<file path="src/rtl/btn_pkg.sv">
// Shared types and helpers for the pushbutton debouncer.
package btn_pkg;

  typedef enum logic {STABLE = 1'b0, CHECK = 1'b1} db_state_t;

  // Number of clk cycles a new level must persist before it is accepted.
  function automatic int db_cycles(input int clk_hz, input int ms);
    return clk_hz / 1000 * ms;
  endfunction

endpackage

</file>
<file path="src/rtl/btn_debounce_ch.sv">
// One debounce channel: synchroniser, stability counter, STABLE/CHECK FSM and
// registered press/release pulses aligned with the debounced level change.
module btn_debounce_ch
  import btn_pkg::*;
#(
  parameter int CLK_HZ      = 50_000_000,
  parameter int DEBOUNCE_MS = 20,
  parameter int SYNC_STAGES = 2
) (
  input  logic      clk,
  input  logic      rstn,
  input  logic      btn_raw_i,
  output logic      btn_db_o,
  output logic      press_o,
  output logic      release_o,
  output db_state_t state_o
);

  localparam int DB_CYCLES = db_cycles(CLK_HZ, DEBOUNCE_MS);
  localparam int CW        = $clog2(DB_CYCLES + 1);
  localparam logic [CW-1:0] CNT_MAX = CW'(DB_CYCLES);
  localparam logic [CW-1:0] CNT_ONE = CW'(1);

  logic [SYNC_STAGES-1:0] sync_q, sync_d;
  logic                   s;
  db_state_t              state_q, state_d;
  logic [CW-1:0]          cnt_q, cnt_d;
  logic                   db_q, db_d;
  logic                   press_q, press_d;
  logic                   release_q, release_d;

  assign sync_d = {sync_q[SYNC_STAGES-2:0], btn_raw_i};
  assign s      = sync_q[SYNC_STAGES-1];

  always_comb begin
    state_d   = state_q;
    cnt_d     = cnt_q;
    db_d      = db_q;
    press_d   = 1'b0;
    release_d = 1'b0;
    case (state_q)
      STABLE: begin
        cnt_d = '0;
        if (s != db_q) begin
          state_d = CHECK;
          cnt_d   = CNT_ONE;
        end
      end
      CHECK: begin
        if (s == db_q) begin
          // Any bounce back to the current level restarts the qualification.
          state_d = STABLE;
          cnt_d   = '0;
        end else if (cnt_q == CNT_MAX) begin
          state_d   = STABLE;
          cnt_d     = '0;
          db_d      = ~db_q;
          press_d   = db_q;
          release_d = ~db_q;
        end else begin
          cnt_d = cnt_q + CNT_ONE;
        end
      end
      default: begin
        state_d = STABLE;
        cnt_d   = '0;
      end
    endcase
  end

  always_ff @(posedge clk or negedge rstn) begin
    if (!rstn) begin
      sync_q    <= '1;
      state_q   <= STABLE;
      cnt_q     <= '0;
      db_q      <= 1'b1;
      press_q   <= 1'b0;
      release_q <= 1'b0;
    end else begin
      sync_q    <= sync_d;
      state_q   <= state_d;
      cnt_q     <= cnt_d;
      db_q      <= db_d;
      press_q   <= press_d;
      release_q <= release_d;
    end
  end

  assign btn_db_o  = db_q;
  assign press_o   = press_q;
  assign release_o = release_q;
  assign state_o   = state_q;

endmodule

</file>
<file path="src/rtl/btn_debounce.sv">
// N_BTN-channel active-low pushbutton debouncer feeding the safe-cracking FSM.
// Optional BTN_CHORD_REJECT_EN adds the chord output and multi-button press suppression.
module btn_debounce
  import btn_pkg::*;
#(
  parameter int N_BTN       = 3,
  parameter int CLK_HZ      = 50_000_000,
  parameter int DEBOUNCE_MS = 20,
  parameter int SYNC_STAGES = 2
) (
  input  logic             clk,
  input  logic             rstn,
  input  logic [N_BTN-1:0] btn_raw,
  output logic [N_BTN-1:0] btn_db,
  output logic [N_BTN-1:0] btn_press,
  output logic [N_BTN-1:0] btn_release,
`ifdef BTN_CHORD_REJECT_EN
  output logic             chord,
`endif
  output logic [N_BTN-1:0] dbg_state_o
);

  logic [N_BTN-1:0] ch_press;

  for (genvar g = 0; g < N_BTN; g++) begin : g_ch
    db_state_t ch_state;

    btn_debounce_ch #(
      .CLK_HZ     (CLK_HZ),
      .DEBOUNCE_MS(DEBOUNCE_MS),
      .SYNC_STAGES(SYNC_STAGES)
    ) u_ch (
      .clk      (clk),
      .rstn     (rstn),
      .btn_raw_i(btn_raw[g]),
      .btn_db_o (btn_db[g]),
      .press_o  (ch_press[g]),
      .release_o(btn_release[g]),
      .state_o  (ch_state)
    );

    assign dbg_state_o[g] = ch_state;
  end

`ifdef BTN_CHORD_REJECT_EN
  logic [N_BTN-1:0] held;
  logic             chord_q, chord_d;

  assign held = ~btn_db;
  // x & (x-1) clears the lowest set bit, so non-zero means two or more held.
  assign chord_d = |(held & (held - N_BTN'(1)));

  always_ff @(posedge clk or negedge rstn) begin
    if (!rstn) chord_q <= 1'b0;
    else       chord_q <= chord_d;
  end

  assign chord = chord_q;

  // A channel that just went low is already in held, so simultaneous presses cancel too.
  always_comb begin
    btn_press = '0;
    for (int i = 0; i < N_BTN; i++) begin
      btn_press[i] = ch_press[i] & ~|(held & ~(N_BTN'(1) << i));
    end
  end
`else
  assign btn_press = ch_press;
`endif

endmodule
</file>
<file path="config.mk">
export PLATFORM = ihp-sg13g2
export DESIGN_NAME = btn_debounce
export DESIGN_NICKNAME = d
export VERILOG_FILES = /design/src/rtl/btn_pkg.sv /design/src/rtl/btn_debounce_ch.sv /design/src/rtl/btn_debounce.sv
export SDC_FILE = /design/constraint.sdc
export NUM_CORES = 1
export LEC_CHECK = 0
export BUFFER_PORTS_ARGS = -buffer_cell sg13g2_buf_2
export CAP_MARGIN = 20
export CORE_ASPECT_RATIO = 0.6
export CORE_MARGIN = 22
export CORE_UTILIZATION = 54
export DETAILED_ROUTE_END_ITERATION = 10
export GPL_ROUTABILITY_DRIVEN = 0
export GPL_TIMING_DRIVEN = 0
export PLACE_DENSITY = 0.77
export SETUP_SLACK_MARGIN = 0.4
export SYNTH_ARGS = -nofsm -noshare
export SYNTH_HDL_FRONTEND = slang
export SYNTH_SLANG_ARGS = --single-unit
</file>
<file path="constraint.sdc">
create_clock -name clk -period 1.1 [get_ports clk]
set_input_delay 0.055 -clock clk [delete_from_list [all_inputs] [get_ports clk]]
set_output_delay 0.055 -clock clk [all_outputs]
set_load 0.005 [all_outputs]
</file>
Word-level counts from Yosys, hierarchy flattened --
Index checks and enable logic that the tools add are counted.
Word-level totals: flip-flop bits (word level) 78, output and inout port bits 12, logic and storage cells 84
Operators by class: add/sub/neg operators 3, equal/unequal tests 9, multiplexer cells 42, bitwise gates (word level) 9, reduce and logical (&&, ||, !) cells 3
Operators with widths (count):
- $mux 20 | 6
- $pmux 20 s2 | 3
- $add 20x1->20 const B | 3
- $eq 20x20->1 const B | 3
- $mux 1 | 30
- $not 1->1 | 9
- $reduce_and 3->1 | 3
- $pmux 1 s2 | 3
- $eq 1x1->1 | 3
- $ne 1x1->1 | 3

Logic depth before layout (Yosys ltp) --
Gate-level depths: netlist of run 1.
depth in word-level cells 4, mapped depth 7, gate-level depth less buffers 4

Hierarchy --
A second synthesis of run 1 with hierarchy kept.
Second synthesis, totals: cell total of the unflattened synthesis 378, area, all modules 6978.2 µm²
Modules (own cells, without submodules):
- btn_debounce_ch | instances 3, cells an instance 125, area an instance 2318.8 µm²
- btn_debounce | instances 1, cells an instance 3, area an instance 21.8 µm²

Worst setup path before layout of run 1 --
OpenSTA, ideal clock, no wires.
path kind register to register, from register g_ch[1].u_ch.cnt_q[0], to register g_ch[1].u_ch.cnt_q[19], library setup time 0.138 ns, data arrival time 1.010 ns, required time 0.962 ns, slack -0.048 ns, cell stages (with the launch flop) 6, buffers on the path 1, period minus slack after synthesis 1.148 ns, cell sequence dfrbpq_1 -> nand4_1 -> or4_1 -> buf_4 -> or3_1 -> a221oi_1
On the way: word-level cells in the longest chain between the ends 4
RTL lines:
- from (decl) | RTL line btn_debounce_ch.sv:27 | logic [CW-1:0] cnt_q, cnt_d;
- from (signal assigned) | RTL line btn_debounce_ch.sv:82 | cnt_q <= cnt_d;
- $add 20x1->20 / $eq 20x20->1 (equally long branches) | RTL line btn_debounce_ch.sv:61, btn_debounce_ch.sv:54
- $mux 20 (*) | RTL line btn_debounce_ch.sv:54 | end else if (cnt_q == CNT_MAX) begin
- $mux 20 (*) | RTL line btn_debounce_ch.sv:50 | if (s == db_q) begin
- $pmux 20 s2 (*) | RTL line btn_debounce_ch.sv:41 | case (state_q)
- named net g_ch[1].u_ch.cnt_d[19] | RTL line btn_debounce_ch.sv:27
The timed path passes the listed nets; every way through them passes the cells marked *. A chain may end at the register's enable or synchronous reset.

Worst setup path after layout of run 1 --
from register g_ch[1].u_ch.cnt_q[0], to register g_ch[1].u_ch.cnt_q[18]
Same word-level chain as after synthesis.

==> results of run 1 <==
[cells in the mapped netlist, drive strengths merged]
library cell  instances  area, µm²
and2                 12        109
nor2                 43        312
or2                   1       9.07
dfrbpq               78       3820
a221oi                4       58.1
inv                  19        103
mux2                  4       72.6
a21oi                22        200
o21ai                27        245
buf                  21        167
nand2b                3       27.2
a21o                  1       12.7
nand3b                6       76.2
nor3                  8       87.1
nand4                17        185
or4                   7        102
xor2                 17        247
and4                  4       58.1
nand2                22        160
nor2b                 1       9.07
nand3                18        163
xnor2                17        247
or3                  21        267
nor4                 10        131
and3                  5       63.5
[metal layers]
metal | global-route usage | vias up | part of all wire
Metal2 | 0.216 | 1799 | 0.54
Metal1 | - | 1800 | -
Metal5 | 0 | - | 0.00012
Metal4 | 0.00126 | 2 | 0.054
Metal3 | 0.123 | 179 | 0.41
[cells by family (layout without fill, tap and decap cells)]
logic type      after synthesis  after routing
compound gates               54             54
simple gates                178            178
mux                           4              4
xor+xnor                     34             34
buf+inv                      40            235
flops                        78             78
[report_power, final]
part	internal (mW)	switching (mW)
Combinational	0.170	0.149
Clock	2.31	0.997
Sequential	3.87	0.0154
Total	6.35	1.16
[worst paths after layout]
check / start / to / slack, ns / depth (start not counted)
worst max-delay path: g_ch[1].u_ch.cnt_q[0]$_DFF_PN0_ / g_ch[1].u_ch.cnt_q[18]$_DFF_PN0_ / -0.15 / 7
worst min-delay path: g_ch[1].u_ch.sync_q[0]$_DFF_PN1_ / g_ch[1].u_ch.sync_q[1]$_DFF_PN1_ / 0.19 / 0
worst max register to register: g_ch[1].u_ch.cnt_q[0]$_DFF_PN0_ / g_ch[1].u_ch.cnt_q[18]$_DFF_PN0_ / -0.15 / 7
worst min register to register: g_ch[1].u_ch.sync_q[0]$_DFF_PN1_ / g_ch[1].u_ch.sync_q[1]$_DFF_PN1_ / 0.19 / 0
max in group asynchronous: rstn / g_ch[0].u_ch.cnt_q[7]$_DFF_PN0_ / 0.43 / 5
min in group asynchronous: rstn / g_ch[1].u_ch.cnt_q[16]$_DFF_PN0_ / 0.21 / 3
[state kept, by name, indices dropped and copies added (netlist names)]
| name | count |
|---|---|
| g_ch.u_ch.btn_db_o | 3 |
| g_ch.u_ch.cnt_q | 60 |
| g_ch.u_ch.press_o | 3 |
| g_ch.u_ch.release_o | 3 |
| g_ch.u_ch.state_o | 3 |
| g_ch.u_ch.sync_q | 6 |
[per-stage QoR]
step / setup TNS (ns) / instance area (µm²) / setup slack, ns / instances / util
after floorplan: 0 / 7200 / 0.0449 / 388 / -
after global placement: -11.73 / 7350 / -0.154 / 404 / 0.579
after detailed placement: -7.89 / 7490 / -0.248 / 423 / 0.590
after CTS: -0.0948 / 9770 / -0.0306 / 559 / 0.770
after global routing: -4.91 / 10300 / -0.193 / 583 / 0.809
final: -2.28 / 10300 / -0.151 / 583 / 0.809
[cells in the final DEF, fill, tap and decap left out, drive strengths merged]
cell	n
buf	211
dfrbpq	78
nor2	43
o21ai	27
nand2	22
a21oi	22
or3	21
inv	21
nand3	18
nand4	17
xnor2	17
xor2	17
and2	12
nor4	10
nor3	8
or4	7
nand3b	6
and3	5
a221oi	4
mux2	4
and4	4
dlygate4sd3	3
nand2b	3
nor2b	1
a21o	1
or2	1
[repair_timing]
action	in CTS	in global routing
resized for setup	95	45
endpoints found under the setup margin	94	83
pin swaps	51	57
setup buffers	101	24
hold buffers	3	0
hold endpoints to repair	3	0
[worst max-delay path, delay by kind of cell (launching register included)]
family	cells	cell delay [ns]
flops	1	0.20
compound gates	1	0.11
buf+inv	3	0.31
simple gates	3	0.49
[layout make-up]
cell class | instances | area (µm²) | share of cell area
plain buffers | 21 | 312 | 0.0304
clock buffers | 30 | 844 | 0.0822
clock inverters | 2 | 10.9 | 0.00106
inverters | 19 | 120 | 0.0117
multi-input cells | 270 | 3120 | 0.304
flip-flops and latches | 78 | 3890 | 0.380
repair buffers | 163 | 1960 | 0.191
==> reports/qor_table.md, run 1 <==
| Quantity | This run | Unit |
|:---|:---|:---|
| Worst hold path type | reg2reg | - |
| Area of the die | 0.0251 | mm² |
| Fin crit period | 1.25 | ns |
| Achievable Freq | 799 | MHz |
| Fraction of the mapped netlist area in compound gates | 0.0743 | - |
| Detailed-routing wirelength on Metal2 | 8.74 | mm |
| 1st-iter DRT viols | 263 | - |
| Die outline height | 132 | µm |
| Final hold viol count | 0 | - |
| Core outline area | 0.0127 | mm² |
| Maximum clock path buffer count | 2 | - |
| Root cell of the clock tree | sg13g2_buf_8 | - |
| Post-detail-place hpwl | 7.80 | mm |
| Peak VDD IR | 0.00863 | V |
| Max Transition Viols Final | 0 | - |
| Rel. slew slack | 0.898 | - |
| Startpoint-to-endpoint class of the critical path | reg2reg | - |
| Number of nets with antenna violations after detailed routing | 0 | - |
| CP max stage cell | sg13g2_or4_1 | - |
| Total leakage power | 264 | nW |
| PnR Total Power | 7.52 | mW |
| IO Pins | 17 | - |
| CTS buffer count | 17 | - |
| CP endpoint kind | register | - |
| Mapped cell area | 0.00693 | mm² |
| Antenna diode count | 0 | - |
| Sequential share of the synthesized area | 0.551 | - |
| Hold slack | 0.192 | ns |
| Final setup fails | 49 | - |
| Unrepaired setup endpoints after global routing | true | - |
| Worst-skew pair later-pin latency | 0.30 | ns |
| Post-synthesis share of cell area spent on xor and xnor gates | 0.0712 | - |
| Overall overflow remaining after global route | 0 | - |
| Clock tree from TritonCTS | done | - |
| Critical Path Source Type | register | - |
| Total track usage | 0.0822 | - |
| Via count normalized by instance count | 6.48 | - |
| Yosys warning total | 1 | - |
| Violated checks | max-fanout violations, negative setup slack | - |
| Avg Synthesized Cell Area | 17.9 | µm² |
| Cell occurring most often along the worst timing path | sg13g2_buf_4 | - |
| First-pass GRT wire length | 23.6 | mm |
| Chain of cells forming the critical path | nand4_1 -> buf_4 -> or4_1 -> buf_8 -> buf_4 -> or3_1 -> a221oi_1 | - |
| CTS sink count | 78 | - |
| Initial core utilization | 0.546 | - |
| WP data arrival | 1.41 | ns |
| Overall routed net length | 16.3 | mm |
| Total number of vias | 3780 | - |
| Number of synthesized register bits | 78 | - |
| Top fanout value on the critical path | 6 | - |
| Smallest setup slack after layout | -0.151 | ns |
| Max incr delay on CP | 0.21 | ns |
| Metal3 routed wirelength | 6.70 | mm |
| IO Port Bufs | 16 | - |
| Average wire length per cell after detail routing | 28.0 | µm |
| Simple logic cell fraction of the synthesized area | 0.254 | - |
| Final clock skew | 0.00952 | ns |
| Post-synthesis to final-layout area growth | 48.0 | % |
| Gate Count Post-Synth | 388 | - |
| Worst path required time | 1.26 | ns |
| Clock transition at the registers of the reported paths | 0.03 | ns |
| Antenna violations before repair | 0 | - |
| Number of max-cap violations | 0 | - |
| DRT Pass-1 Iters | 4 | - |
| Number of global-route vias before repair | 3617 | - |
| Sum of Metal4 wire segment lengths after detailed routing | 890 | µm |
| FP Rows | 23 | - |
| Pins over their fanout limit | 1 | - |
| Ratio of cells with drive above 1 in the final layout | 0.334 | - |
| H-tree depth | 4 | - |
| Overall die width | 190 | µm |
| Number of distinct library cells after synthesis | 29 | - |
| Fin nets | 575 | - |
| Period utilization | 1.14 | - |
| Filler Cell Count | 388 | - |
| Slew at the pin with the worst max-slew slack | 0.255 | ns |
| Largest net degree at the start of global routing | 17 | - |
| Run status | complete, but fails checks | - |
| Tapcell count | 0 | - |
| Post-Syn Nets | 393 | - |
| Combinational family with the most area after synthesis | simple AND/OR/NAND/NOR gates | - |
| Multiplexer fraction of the synthesized cell area | 0.0105 | - |
| DRC violations left | 0 | - |
| Pwr dens | 733 | mW/mm² |
(Power assumes the default switching activity.)
==> run 2, diff against run 1 <==
--- a/config.mk
+++ b/config.mk
@@ -15,6 +15,7 @@
 export GPL_TIMING_DRIVEN = 0
 export PLACE_DENSITY = 0.77
 export SETUP_SLACK_MARGIN = 0.4
+export SKIP_CTS_REPAIR_TIMING = 1
 export SYNTH_ARGS = -nofsm -noshare
 export SYNTH_HDL_FRONTEND = slang
 export SYNTH_SLANG_ARGS = --single-unit
==> run 2 against run 1 <==
  * Via count down 10%
  * Combinational power down 20%
  * Maximum frequency up 3.7%
  * Critical path depth up 1
  * Worst setup slack better by 0.044 ns
  * Non-clock buffer count down 43
  * Clock skew up 0.00055 ns
  * Flip-flop and latch count unchanged
  * Register-to-register slack better by 0.04 ns
  * The run still ends with max-fanout violations, negative setup slack unresolved
  * Count of clock-buffer cells in the layout unchanged
==> reports/qor_table.md, run 2 (synthesized netlist as in run 1, its figures left out) <==
| Quantity | This run | Unit | vs previous |
|:---|:---|:---|:---|
| Number of nets with antenna violations after detailed routing | 0 | - | unchanged |
| Slew at the pin with the worst max-slew slack | 0.242 | ns | -0.0130 ns |
| Total number of vias | 3388 | - | -10% |
| Utilization after layout | 0.752 | - | -0.0568 |
| Ratio of cells with drive above 1 in the final layout | 0.274 | - | -0.0604 |
| Area of the die | 0.0251 | mm² | unchanged |
| Total track usage | 0.0626 | - | -0.0196 |
| Post-route cell area | 0.00954 | mm² | -7.0% |
| Leading cell type in the layout, fill and taps excluded | sg13g2_buf_1 | - |  |
| Overall die width | 190 | µm | unchanged |
| Overall overflow remaining after global route | 0 | - | unchanged |
| Fin crit period | 1.21 | ns | -0.0441 ns |
| Number of global-route vias before repair | 3076 | - | -15% |
| Die outline height | 132 | µm | unchanged |
| Worst path required time | 1.27 | ns | about the same |
| First-pass GRT wire length | 18.2 | mm | -23% |
| Pins over their fanout limit | 1 | - | unchanged |
| Max incr delay on CP | 0.20 | ns | about the same |
| Period utilization | 1.10 | - | -0.0401 |
| CTS buffer count | 17 | - | unchanged |
| Max Transition Viols Final | 0 | - | unchanged |
| IO Port Bufs | 16 | - | unchanged |
| DRT Pass-1 Iters | 4 | - | unchanged |
| Total leakage power | 283 | nW | +7.3% |
| Antenna violations before repair | 0 | - | unchanged |
| Core outline area | 0.0127 | mm² | unchanged |
| Critical Path Source Type | register | - |  |
| Post-detail-place hpwl | 7.80 | mm | unchanged |
| Cell occurring most often along the worst timing path | sg13g2_buf_1 | - |  |
| Worst hold path type | reg2reg | - |  |
| 1st-iter DRT viols | 219 | - | -17% |
| Top fanout value on the critical path | 4 | - | -2 |
| Via count normalized by instance count | 6.27 | - | -3.2% |
| Flip-flop count of the largest register after layout | 60 | - | unchanged |
| Fin nets | 532 | - | -7.5% |
| Smallest setup slack after layout | -0.107 | ns | +0.0441 ns |
| CP endpoint kind | register | - |  |
| Area after detailed placement | 0.00749 | mm² | unchanged |
| CTS sink count | 78 | - | unchanged |
| Clock transition at the registers of the reported paths | 0.03 | ns | about the same |
| Peak VDD IR | 0.0106 | V | +23% |
| Maximum clock path buffer count | 2 | - | unchanged |
| Crit-path leading delay family | simple AND/OR/NAND/NOR gates | - |  |
| Unrepaired setup endpoints after global routing | true | - |  |
| Clock tree from TritonCTS | done | - |  |
| Final clock skew | 0.0101 | ns | +0.000547 ns |
| Post-placement setup slack | -0.248 | ns | unchanged |
| Worst-skew pair later-pin latency | 0.30 | ns | about the same |
| Non-filler cells in the finished layout | 540 | - | -7.4% |
| Average wire length per cell after detail routing | 25.1 | µm | -10% |
| CP max stage cell | sg13g2_dfrbpq_2 | - |  |
| Violated checks | max-fanout violations, negative setup slack | - |  |
| Antenna diode count | 0 | - | unchanged |
| FP Rows | 23 | - | unchanged |
| Rel. slew slack | 0.903 | - | +0.00519 |
| Chain of cells forming the critical path | and4_1 -> buf_8 -> nand4_1 -> buf_4 -> buf_1 -> buf_1 -> or3_1 -> a21oi_1 | - |  |
| Post-synthesis to final-layout area growth | 37.6 | % |  |
| WP data arrival | 1.38 | ns | -0.03 ns |
| Setup_tns | -1.65 | ns | +0.632 ns |
| Crit path buf inv count | 4 | - | +1 |
| Top library cells by usage in the layout, fill and taps aside | sg13g2_buf_1, sg13g2_dfrbpq_1, sg13g2_buf_2 | - |  |
| Final hold viol count | 0 | - | unchanged |
| Run status | complete, but fails checks | - |  |
| Cell count after placement | 423 | - | unchanged |
| Overall routed net length | 13.6 | mm | -17% |
| Tapcell count | 0 | - | unchanged |
| Initial core utilization | 0.546 | - | unchanged |
| Root cell of the clock tree | sg13g2_buf_8 | - |  |
| H-tree depth | 4 | - | unchanged |
| Pwr dens | 778 | mW/mm² | +6.1% |
| Final setup fails | 31 | - | -37% |
| Largest net degree at the start of global routing | 17 | - | unchanged |
| IO Pins | 17 | - | unchanged |
| Register bank with the most flops | g_ch.u_ch.cnt_q | - |  |
| Number of max-cap violations | 0 | - | unchanged |
| Startpoint-to-endpoint class of the critical path | reg2reg | - |  |
| Largest registers ranked by flip-flop count | g_ch.u_ch.cnt_q x60, g_ch.u_ch.sync_q x6 | - |  |
| Achievable Freq | 829 | MHz | +3.7% |
| DRC violations left | 0 | - | unchanged |
run 2: cell count changes in the layout (fill, tap and decap cells not counted), moves of 4 or more:
cell             delta
sg13g2_buf_1       -19
sg13g2_buf_2       -10
sg13g2_buf_8       -10
sg13g2_dfrbpq_1    +10
sg13g2_dfrbpq_2    -10
sg13g2_a21oi_1      +4
sg13g2_a21oi_2      -4
sg13g2_nor2_1       +4
sg13g2_nor2_2       -4
run 2: power by group:
part	switching [mW]	internal [mW]
logic	0.126	0.128
clock network	0.963	2.31
registers	0.0180	3.87
run 2: layout make-up:
class / instances / area, µm²
timing repair buffer: 120 / 1350
buffer: 21 / 312
multi-input combinational: 270 / 3030
clock inverter: 2 / 10.9
sequential: 78 / 3880
inverter: 19 / 116
clock buffer: 30 / 844
fill: 475 / 3150
run 2: worst paths after layout:
check | start | end | slack [ns] | cells after the start
min in group asynchronous | rstn | g_ch[1].u_ch.cnt_q[16]$_DFF_PN0_ | 0.21 | 3
max in group asynchronous | rstn | g_ch[0].u_ch.cnt_q[5]$_DFF_PN0_ | 0.45 | 5
max reg2reg | g_ch[2].u_ch.cnt_q[3]$_DFF_PN0_ | g_ch[2].u_ch.cnt_q[14]$_DFF_PN0_ | -0.11 | 8
min | g_ch[1].u_ch.sync_q[0]$_DFF_PN1_ | g_ch[1].u_ch.sync_q[1]$_DFF_PN1_ | 0.19 | 0
max | g_ch[2].u_ch.cnt_q[3]$_DFF_PN0_ | g_ch[2].u_ch.cnt_q[14]$_DFF_PN0_ | -0.11 | 8
min reg2reg | g_ch[1].u_ch.sync_q[0]$_DFF_PN1_ | g_ch[1].u_ch.sync_q[1]$_DFF_PN1_ | 0.19 | 0
run 2: metrics by stage:
stage,hold WS (ns),power [mW]
floorplan,0.106,3.99
global placement,0.167,4.05
detailed placement,0.168,4.07
CTS,-0.153,7.36
global route,0.198,7.60
finish,0.192,7.42
run 2: layer usage:
| layer | GRT usage | wire (µm) | up-vias |
|---|---|---|---|
| Metal1 | - | - | 1713 |
| Metal2 | 0.145 | 7140 | 1579 |
| Metal3 | 0.109 | 5870 | 96 |
| Metal4 | 0 | 549 | 0 |
| Metal5 | 0 | 0 | - |
==> run 3, diff against run 2 <==
--- a/config.mk
+++ b/config.mk
@@ -7,7 +7,7 @@
 export LEC_CHECK = 0
 export BUFFER_PORTS_ARGS = -buffer_cell sg13g2_buf_2
 export CAP_MARGIN = 20
-export CORE_ASPECT_RATIO = 0.6
+export CORE_ASPECT_RATIO = 1.4
 export CORE_MARGIN = 22
 export CORE_UTILIZATION = 54
 export DETAILED_ROUTE_END_ITERATION = 10
==> run 3 against run 2 <==
  * The run still ends with max-fanout violations, negative setup slack unresolved
  * Global-route usage fell by 0.11 points
  * Clock power decreased by 39%
  * Combinational power is 9.1% lower
  * Largest power group unchanged
  * Die area decreased by 0.74%
  * Worst hold slack got worse by 0.17 ns
  * Critical path depth down 2
  * Via count is 0.32% higher
  * Count of clock-buffer cells in the layout unchanged
==> reports/qor_table.md, run 3 (synthesized netlist as in run 1, its figures left out) <==
| Quantity | This run | Unit | vs previous |
|:---|:---|:---|:---|
| DRC violations left | 0 | - | unchanged |
| Leading cell type in the layout, fill and taps excluded | sg13g2_buf_1 | - |  |
| Peak VDD IR | 0.0109 | V | +2.7% |
| Total number of vias | 3399 | - | +0.32% |
| WP data arrival | 1.45 | ns | +0.07 ns |
| Area after detailed placement | 0.00750 | mm² | about the same |
| Fin nets | 526 | - | -1.1% |
| Via count normalized by instance count | 6.37 | - | +1.5% |
| Crit path buf inv count | 2 | - | -2 |
| Slew at the pin with the worst max-slew slack | 0.246 | ns | +0.00369 ns |
| Chain of cells forming the critical path | nand4_1 -> or4_1 -> buf_8 -> buf_16 -> or3_1 -> a21oi_1 | - |  |
| Overall overflow remaining after global route | 0 | - | unchanged |
| Final setup fails | 36 | - | +16% |
| Top library cells by usage in the layout, fill and taps aside | sg13g2_buf_1, sg13g2_dfrbpq_1, sg13g2_dfrbpq_2 | - |  |
| Run status | complete, but fails checks | - |  |
| Max Transition Viols Final | 0 | - | unchanged |
| Overall routed net length | 12.8 | mm | -5.4% |
| Critical Path Source Type | register | - |  |
| Pwr dens | 673 | mW/mm² | -13% |
| Filler Cell Count | 521 | - | +9.7% |
| Crit-path leading delay family | simple AND/OR/NAND/NOR gates | - |  |
| FP Rows | 35 | - | +52% |
| Antenna violations before repair | 0 | - | unchanged |
| Largest net degree at the start of global routing | 17 | - | unchanged |
| Total track usage | 0.0615 | - | -0.00109 |
| Violated checks | max-fanout violations, negative setup slack | - |  |
| Rel. slew slack | 0.902 | - | -0.00147 |
| Worst hold path type | in2async | - |  |
| DRT Pass-1 Iters | 4 | - | unchanged |
| Post-detail-place hpwl | 7.63 | mm | -2.3% |
| H-tree depth | 4 | - | unchanged |
| Largest registers ranked by flip-flop count | g_ch.u_ch.cnt_q x60, g_ch.u_ch.sync_q x6 | - |  |
| Worst path required time | 1.32 | ns | +0.05 ns |
| IO Port Bufs | 16 | - | unchanged |
| CTS sink count | 78 | - | unchanged |
| Core outline area | 0.0126 | mm² | -0.39% |
| Maximum clock path buffer count | 2 | - | unchanged |
| Smallest setup slack after layout | -0.126 | ns | -0.0191 ns |
| Number of max-cap violations | 0 | - | unchanged |
| Flip-flop count of the largest register after layout | 60 | - | unchanged |
| Register bank with the most flops | g_ch.u_ch.cnt_q | - |  |
| Area of the die | 0.0249 | mm² | -0.74% |
| Initial core utilization | 0.548 | - | +0.00212 |
| CTS buffer count | 17 | - | unchanged |
| Total leakage power | 291 | nW | +2.9% |
| Setup_tns | -1.73 | ns | -0.0799 ns |
| Pins over their fanout limit | 1 | - | unchanged |
| Post-synthesis to final-layout area growth | 31.3 | % |  |
| CP endpoint kind | register | - |  |
| Antenna diode count | 0 | - | unchanged |
| Final clock skew | 0.00719 | ns | -0.00288 ns |
| Max incr delay on CP | 0.28 | ns | +0.08 ns |
| Tapcell count | 0 | - | unchanged |
| Achievable Freq | 816 | MHz | -1.6% |
| IO Pins | 17 | - | unchanged |
| Unrepaired setup endpoints after global routing | true | - |  |
| Clock transition at the registers of the reported paths | 0.04 | ns | about the same |
| CP max stage cell | sg13g2_or4_1 | - |  |
| Clock tree from TritonCTS | done | - |  |
| Ratio of cells with drive above 1 in the final layout | 0.283 | - | +0.00870 |
| 1st-iter DRT viols | 176 | - | -20% |
| Number of global-route vias before repair | 2865 | - | -6.9% |
| Worst-skew pair later-pin latency | 0.34 | ns | +0.04 ns |
| Fin crit period | 1.23 | ns | +0.0191 ns |
| Overall die width | 140 | µm | -27% |
| Top fanout value on the critical path | 8 | - | +4 |
| First-pass GRT wire length | 17.2 | mm | -5.9% |
| Die outline height | 178 | µm | +35% |
| Final hold viol count | 0 | - | unchanged |
| Root cell of the clock tree | sg13g2_buf_4 | - |  |
| Post-route cell area | 0.00910 | mm² | -4.6% |
| Period utilization | 1.11 | - | +0.0174 |
| Average wire length per cell after detail routing | 24.0 | µm | -4.3% |
| Startpoint-to-endpoint class of the critical path | reg2reg | - |  |
| Number of nets with antenna violations after detailed routing | 0 | - | unchanged |
run 3: cell count changes in the layout (fill, tap and decap cells not counted), moves of 6 or more:
cell / delta
sg13g2_buf_8: +17
sg13g2_dfrbpq_2: +6
sg13g2_buf_4: +6
sg13g2_buf_16: -19
sg13g2_buf_2: -9
sg13g2_dfrbpq_1: -6
run 3: final timing paths:
path,from,slack [ns],to,cells past startpoint
max reg2reg,g_ch[0].u_ch.cnt_q[0]$_DFF_PN0_,-0.13,g_ch[0].u_ch.cnt_q[18]$_DFF_PN0_,6
min,rstn,0.02,g_ch[1].u_ch.cnt_q[9]$_DFF_PN0_,2
max,g_ch[0].u_ch.cnt_q[0]$_DFF_PN0_,-0.13,g_ch[0].u_ch.cnt_q[18]$_DFF_PN0_,6
max in group asynchronous,rstn,0.49,g_ch[1].u_ch.cnt_q[18]$_DFF_PN0_,4
min in group clk,btn_raw[2],0.18,g_ch[2].u_ch.sync_q[0]$_DFF_PN1_,3
min reg2reg,g_ch[2].u_ch.sync_q[0]$_DFF_PN1_,0.19,g_ch[2].u_ch.sync_q[1]$_DFF_PN1_,0
run 3: layer usage:
metal,vias to the layer above,wire length (µm),track usage
Metal1,1700,-,-
Metal2,1567,7410,0.175
Metal3,132,4590,0.0827
Metal4,0,820,0.000577
Metal5,-,0,0
run 3: report_power, final:
group | switching (mW) | total, mW | internal [mW]
Sequential | 0.0199 | 3.88 | 3.86
Combinational | 0.116 | 0.231 | 0.116
Clock | 0.773 | 2.01 | 1.23
run 3: area by class of cell:
type / count / area [µm²] / share of cell area
Buffer: 21 / 312 / 0.0343
Clock buffer: 30 / 486 / 0.0534
Clock inverter: 2 / 10.9 / 0.00120
Inverter: 19 / 111 / 0.0122
Multi-Input combinational cell: 270 / 3050 / 0.335
Sequential cell: 78 / 3890 / 0.427
Timing Repair Buffer: 114 / 1240 / 0.136
run 3: per-stage QoR:
stage / utilization / instances / power (mW) / setup slack (ns) / hold WS (ns)
5_1_grt: 0.720 / 534 / 6.29 / -0.166 / 0.0179
3_3_place_gp: 0.582 / 404 / 4.05 / -0.167 / 0.166
2_1_floorplan: - / 388 / 3.99 / 0.0449 / 0.106
3_5_place_dp: 0.593 / 424 / 4.07 / -0.210 / 0.168
6_report: 0.720 / 534 / 6.12 / -0.126 / 0.0247
4_1_cts: 0.632 / 456 / 6.06 / -0.246 / -0.190
